`config.mk`:
```
export PLATFORM = ihp-sg13g2
export DESIGN_NAME = fft_to_ram
export DESIGN_NICKNAME = d
export VERILOG_FILES = /design/src/rtl/fft_to_ram.sv
export SDC_FILE = /design/constraint.sdc
export NUM_CORES = 1
export LEC_CHECK = 0
export ABC_AREA = 1
export CORE_MARGIN = 25
export CORE_UTILIZATION = 36
export DETAILED_ROUTE_END_ITERATION = 8
export DONT_BUFFER_PORTS = 1
export GPL_TIMING_DRIVEN = 0
export SETUP_SLACK_MARGIN = 0.2
export SLEW_MARGIN = 20
export SYNTH_ARGS = -nofsm -noshare
export SYNTH_HDL_FRONTEND = slang
export SYNTH_SLANG_ARGS = --single-unit
```
`constraint.sdc`:
```
create_clock -name clk -period 1.1 [get_ports clk]
set_input_delay 0.055 -clock clk [delete_from_list [all_inputs] [get_ports clk]]
set_output_delay 0.055 -clock clk [all_outputs]
set_load 0.005 [all_outputs]
```
`src/rtl/fft_to_ram.sv`:
```
// fft_to_ram -- write side of the shared waterfall memory.
//
// Takes the FFT magnitude stream one bin per beat, keeps the lower half of
// each frame (bins 0..FFT_SIZE/2-1), quantises every kept bin to a PIX_W
// pixel and writes it into a circular buffer of NO_FFTS rows spread over
// NO_BANKS RAM banks. The mirror half of the frame is accepted and dropped.
//
// Handshake: a beat transfers on a rising clk edge where s_valid and s_ready
// are both 1. s_valid may rise at any time and the producer holds s_data and
// s_last until the transfer. s_ready does not depend on s_valid. It is 0
// during reset and during the single commit cycle after a frame, and 1 at
// all other times.
//
// Ports
//   clk, rst_n       clock, asynchronous active-low reset
//   freeze           pause waterfall; sampled on the first beat of a frame
//   s_valid/s_ready  input handshake
//   s_data, s_last   bin magnitude, marks bin FFT_SIZE-1
//   wr_en            RAM write strobe (1 cycle after the accepted beat)
//   wr_bank_select   one-hot bank, from the row index MSB
//   wr_address       {row[IDXW-2:0], bin[BINW-1:0]}
//   wr_data          pixel
//   oldest_fft_idx   next row to be overwritten (top of display)
//   frame_done       1-cycle pulse per committed row
//   frame_err        sticky malformed-frame flag, cleared by reset only
//
// Configuration macro: LOG_COMPRESS_EN selects a log2 pixel mapping
// (floor(log2(s_data)), saturated) instead of the linear shift-and-saturate.
module fft_to_ram #(
    parameter int NO_BANKS       = 2,
    parameter int RAM_ADDR_WIDTH = 12,
    parameter int NO_FFTS        = 50,
    parameter int FFT_SIZE       = 256,
    parameter int DATA_W         = 16,
    parameter int PIX_W          = 4,
    parameter int SHIFT          = 8,
    localparam int IDXW          = $clog2(NO_FFTS),
    localparam int BINW          = $clog2(FFT_SIZE / 2),
    localparam int CNTW          = $clog2(FFT_SIZE)
) (
    input  logic                      clk,
    input  logic                      rst_n,
    input  logic                      freeze,
    input  logic                      s_valid,
    output logic                      s_ready,
    input  logic [DATA_W-1:0]         s_data,
    input  logic                      s_last,
    output logic                      wr_en,
    output logic [NO_BANKS-1:0]       wr_bank_select,
    output logic [RAM_ADDR_WIDTH-1:0] wr_address,
    output logic [PIX_W-1:0]          wr_data,
    output logic [IDXW-1:0]           oldest_fft_idx,
    output logic                      frame_done,
    output logic                      frame_err
);

    localparam logic [CNTW-1:0] HALF_LAST  = CNTW'(FFT_SIZE / 2 - 1);
    localparam logic [CNTW-1:0] FRAME_LAST = CNTW'(FFT_SIZE - 1);
    localparam logic [IDXW-1:0] ROW_LAST   = IDXW'(NO_FFTS - 1);

    typedef enum logic [1:0] {S_LOW, S_MIRROR, S_COMMIT, S_DROP} state_t;

    state_t          state, state_nx;
    logic [CNTW-1:0] bin_cnt, cnt_nx;
    logic [IDXW-1:0] wr_row;
    logic            ready_q;
    logic            frozen_q;
    logic            err_set;
    logic            accept;
    logic            frame_frozen;
    logic            wr_fire;
    logic            commit;
    logic [PIX_W-1:0] pix;

    // State register
    always_ff @(posedge clk or negedge rst_n) begin
        if (!rst_n) begin
            state   <= S_LOW;
            bin_cnt <= '0;
        end else begin
            state   <= state_nx;
            bin_cnt <= cnt_nx;
        end
    end

    // Next-state logic
    always_comb begin
        state_nx = state;
        cnt_nx   = bin_cnt;
        err_set  = 1'b0;
        case (state)
            S_LOW: begin
                if (accept) begin
                    if (s_last) begin
                        // Early s_last still ends the frame; the row is not committed.
                        err_set = 1'b1;
                        cnt_nx  = '0;
                    end else begin
                        cnt_nx = bin_cnt + 1'b1;
                        if (bin_cnt == HALF_LAST) state_nx = S_MIRROR;
                    end
                end
            end
            S_MIRROR: begin
                if (accept) begin
                    if (s_last) begin
                        cnt_nx = '0;
                        if (bin_cnt == FRAME_LAST) begin
                            state_nx = S_COMMIT;
                        end else begin
                            err_set  = 1'b1;
                            state_nx = S_LOW;
                        end
                    end else if (bin_cnt == FRAME_LAST) begin
                        // Frame too long: swallow beats until the producer's s_last.
                        err_set  = 1'b1;
                        state_nx = S_DROP;
                    end else begin
                        cnt_nx = bin_cnt + 1'b1;
                    end
                end
            end
            S_COMMIT: begin
                state_nx = S_LOW;
                cnt_nx   = '0;
            end
            S_DROP: begin
                if (accept && s_last) begin
                    state_nx = S_LOW;
                    cnt_nx   = '0;
                end
            end
            default: begin
                state_nx = S_LOW;
                cnt_nx   = '0;
            end
        endcase
    end

    // Output / control decode
    always_comb begin
        s_ready      = ready_q && (state != S_COMMIT);
        accept       = s_valid && s_ready;
        // Bin 0 uses the live freeze input; later bins use the value latched there.
        frame_frozen = (bin_cnt == '0) ? freeze : frozen_q;
        wr_fire      = accept && (state == S_LOW) && !frame_frozen;
        commit       = (state == S_COMMIT) && !frozen_q;
    end

    // Pixel quantisation
`ifdef LOG_COMPRESS_EN
    always_comb begin
        pix = '0;
        for (int i = 0; i < DATA_W; i++) begin
            if (s_data[i]) pix = (i > (2 ** PIX_W) - 1) ? '1 : PIX_W'(i);
        end
    end
`else
    logic [DATA_W-1:0] q;
    always_comb begin
        q   = s_data >> SHIFT;
        pix = (q > DATA_W'((2 ** PIX_W) - 1)) ? '1 : q[PIX_W-1:0];
    end
`endif

    // Datapath registers
    always_ff @(posedge clk or negedge rst_n) begin
        if (!rst_n) begin
            ready_q        <= 1'b0;
            frozen_q       <= 1'b0;
            wr_row         <= '0;
            wr_en          <= 1'b0;
            wr_bank_select <= '0;
            wr_address     <= '0;
            wr_data        <= '0;
            frame_done     <= 1'b0;
            frame_err      <= 1'b0;
        end else begin
            ready_q    <= 1'b1;
            wr_en      <= wr_fire;
            frame_done <= commit;
            if (accept && (state == S_LOW) && (bin_cnt == '0)) frozen_q <= freeze;
            if (wr_fire) begin
                wr_bank_select <= NO_BANKS'(1) << wr_row[IDXW-1];
                wr_address     <= RAM_ADDR_WIDTH'({wr_row[IDXW-2:0], bin_cnt[BINW-1:0]});
                wr_data        <= pix;
            end
            if (commit) wr_row <= (wr_row == ROW_LAST) ? '0 : wr_row + 1'b1;
            if (err_set) frame_err <= 1'b1;
        end
    end

    // The oldest row on display is always the next one to be overwritten.
    assign oldest_fft_idx = wr_row;

endmodule

```
==> metrics.md <==
| Metric | Value |
|---|---|
| Outcome | `finished, violations left` |
| Failing checks | `fanout limit, setup timing` |
| Core area | `8620 um2` |
| RSZ-0062 raised after global routing | `yes` |
| Library cells used by synthesis | `23` |
| WP data required | `1210 ps` |
| R2r endpoint | `wr_address[1]` |
| # fillers | `462` |
| Clk sinks | `39` |
| Crit end category | `flop` |
| GR peak layer | `Metal2` |
| Metal3 global-route usage | `6.60%` |
| Post-Route Skew | `3.28 ps` |
| Root buf cell | `buf_4` |
| Initial antenna violation count | `0` |
| DIE AREA | `21,300 um2` |
| Max-fanout violation count | `1` |
| Place WS | `-316 ps` |
| Tightest Pin Transition | `265 ps` |
| Synthesized area per cell | `16.0 um2` |
| CP arrival | `1310 ps` |
| Critical setup path kind | `reg -> reg` |
| Dpl hpwl | `4450 um` |
| Synth Flop Type | `dfrbpq_1` |
| Largest net degree at the start of global routing | `40` |
| GR Layer Usage Metal2 | `11.1%` |
| Warnings, synthesis | `1` |
| Seq cells post-synth | `39` |
| CP Cell Sequence | `nor2_2, nand4_1, buf_2, nand2_1, nand3_1, buf_8, buf_8, buf_16, mux2_2` |
| Starting Density | `38.3%` |
| Syn nets | `227` |
| WL final | `7190 um` |
| Fraction of layout cells with a size suffix above 1 | `30.5%` |
| Max Cap Violations | `0` |
| Die span in x | `146 um` |
| Startpoint Class | `flop` |
| Sequential area share after synthesis | `57.9%` |
| Crit path launch | `bin_cnt[0]` |
| Peak VDD IR | `6890 uV` |
| Wire per inst | `26.1 um` |
| Hold/Removal Path Class | `in -> reg` |
| Pleak | `288 nW` |
| Reg2Reg Depth | `9` |
| Clock Latency Late Sink | `220 ps` |
| Antenna Cells | `0` |
| Global-route wire length before repair | `10,200 um` |
| DRC | `0` |
| GR Util Metal4 | `0%` |
| Global route overflow | `0` |
| Slew headroom | `89.4%` |
| Register area | `1930 um2` |
| Mapped cell area | `3300 um2` |
| Post-layout minimum cycle time | `1210 ps` |
| TNS Setup | `-1860 ps` |
| Setup violators final | `31` |
| CP most frequent cell | `buf_8` |
| Crit-path max cell delay | `200 ps` |
| Post-DRT Antenna Nets | `0` |
| Die Y | `146 um` |
| First-pass DRT Iterations | `4` |
| DR iter-0 viols | `81` |
| Number of CTS-inserted buffers | `9` |
| Total number of vias | `1,623` |
| CTS tree | `done` |
| H-tree levels | `3` |
| Worst Hold Path EP | `bin_cnt[0]` |
| Vias in the first global route | `1,489` |
| Avg Vias per Cell | `5.90` |
| RePlAce Congestion | `0.482` |
| # Taps | `0` |
| Crit Path Max Fanout | `4` |
| I/O Pins | `49` |
| Fin. max-slew vios | `0` |
| Power Dens Cells | `748 nW/um2` |
| Final Hold Viols | `0` |
| Clk buf depth | `2` |
| PortBufs | `0` |
| Crit-path slowest cell | `dfrbpq_2` |
| Tcrit/Tclk final | `110%` |
| Worst hold start | `s_last` |
| Num rows | `24` |
| Clk slew on worst S/H paths | `40 ps` |
| Worst Hold Slack | `6.71 ps` |
| Hold Crit Depth | `3` |
| Syn Inst Count | `206` |
| Worst setup margin | `-105 ps` |
| Final Net Count | `291` |
| Area grow syn2layout | `38.5%` |
| Worst R2R Setup Slack | `-110 ps` |
| Multi-input logic area | `1380 um2` |
| Total GRT Usage | `4.29%` |
| Max Freq | `0.830 GHz` |
| Worst reg2reg path startpoint | `bin_cnt[0]` |
## power breakdown
part	internal, mW	total (mW)	switching, mW
Combinational	0.326	0.526	0.200
Clock	0.364	0.683	0.319
Sequential	2.13	2.21	0.0868
Total	2.82	3.42	0.607
## flip-flops by register name (all words and copies together) (netlist names)
name,flops
wr_data,4
oldest_fft_idx,6
frame_err,1
frozen_q,1
wr_address,12
wr_bank_select,2
frame_done,1
state,2
ready_q,1
wr_en,1
bin_cnt,8
## Yosys cell counts, types with 3 or more instances
cell type   n  area, um2
nand2_1    40        290
dfrbpq_1   39       1910
o21ai_1    24        218
nor2_1     23        167
inv_1      22        120
nand3_1    10       90.7
a21oi_1     9       81.6
nor2b_1     6       54.4
nor3_1      6       54.4
mux2_1      4       72.6
nand2b_1    4       36.3
buf_1       3       21.8
nand4_1     3       32.7
## cell families after synthesis
group / synth area share (%)
multiplexers: 2.80
XOR/XNOR: 0.879
AO/OA/AOI/OAI: 9.07
AND/OR/NAND/NOR: 24.6
flip-flops: 57.9
other: 0.220
buffers and inverters: 4.56
## critical path, delay by kind of cell (launching register included)
family	cells	cell delay, ps
DFF	1	200
muxes	1	130
and+or+nand+nor	4	360
buffers and inverters	4	390
## metal layers
| layer | part of all wire [%] | up-vias | wire length [um] |
|---|---|---|---|
| Metal5 | 0.72 | - | 52 |
| Metal4 | 2.0 | 2 | 141 |
| Metal3 | 40 | 45 | 2850 |
| Metal2 | 58 | 738 | 4150 |
| Metal1 | - | 838 | - |
## repair_timing
item,CTS,global route
hold buffers,5,1
setup buffers,26,17
hold endpoints to repair,44,39
gates resized for setup,31,48
pin swaps,8,15
setup endpoints to repair,37,38
## per-stage QoR
stage                     total power [mW]  area (um2)  utilization [%]  std cells
after floorplan                       2.39        3380                -        206
after global placement                2.46        3380             39.2        206
after detailed placement              2.48        3410             39.5        210
after CTS                             3.29        4100             47.5        257
after global routing                  3.55        4570             53.1        275
final                                 3.42        4570             53.1        275
## cell type report
cell class / instances / share of cell area (%)
buffer: 4 / 3.49
clock buffer: 15 / 3.81
clock inverter: 1 / 0.119
inverter: 22 / 3.05
multi-input combinational: 140 / 30.2
sequential: 39 / 42.1
tie: 1 / 0.159
timing repair buffer: 53 / 17.1
## cells in the final DEF (no fill, tap or decap), types with 2 or more instances in the layout
master and n:
nor3_2 3, buf_8 7, nand2b_1 4, nor2_2 8, nor2b_2 2, a21oi_2 3
nor3_1 3, buf_4 11, nand4_1 3, buf_16 9, o21ai_1 24, nor2_1 16
buf_2 5, dlygate4sd3_1 5, inv_1 18, xnor2_1 2, nand2_2 20, dfrbpq_2 8
nand2_1 21, nand3_1 10, a21oi_1 6, mux2_1 4, inv_2 2, buf_1 35
nor2b_1 5, inv_4 3, dfrbpq_1 31
## worst max path at each step
stage / depth (start not counted) / end
finish: 9 / wr_address[1]
global route: 12 / frozen_q
CTS: 11 / wr_address[8]
detailed placement: 8 / wr_address[8]
global placement: 8 / bin_cnt[0]
floorplan: 8 / bin_cnt[1]
No activity file was read; power rests on OpenSTA's default activity.
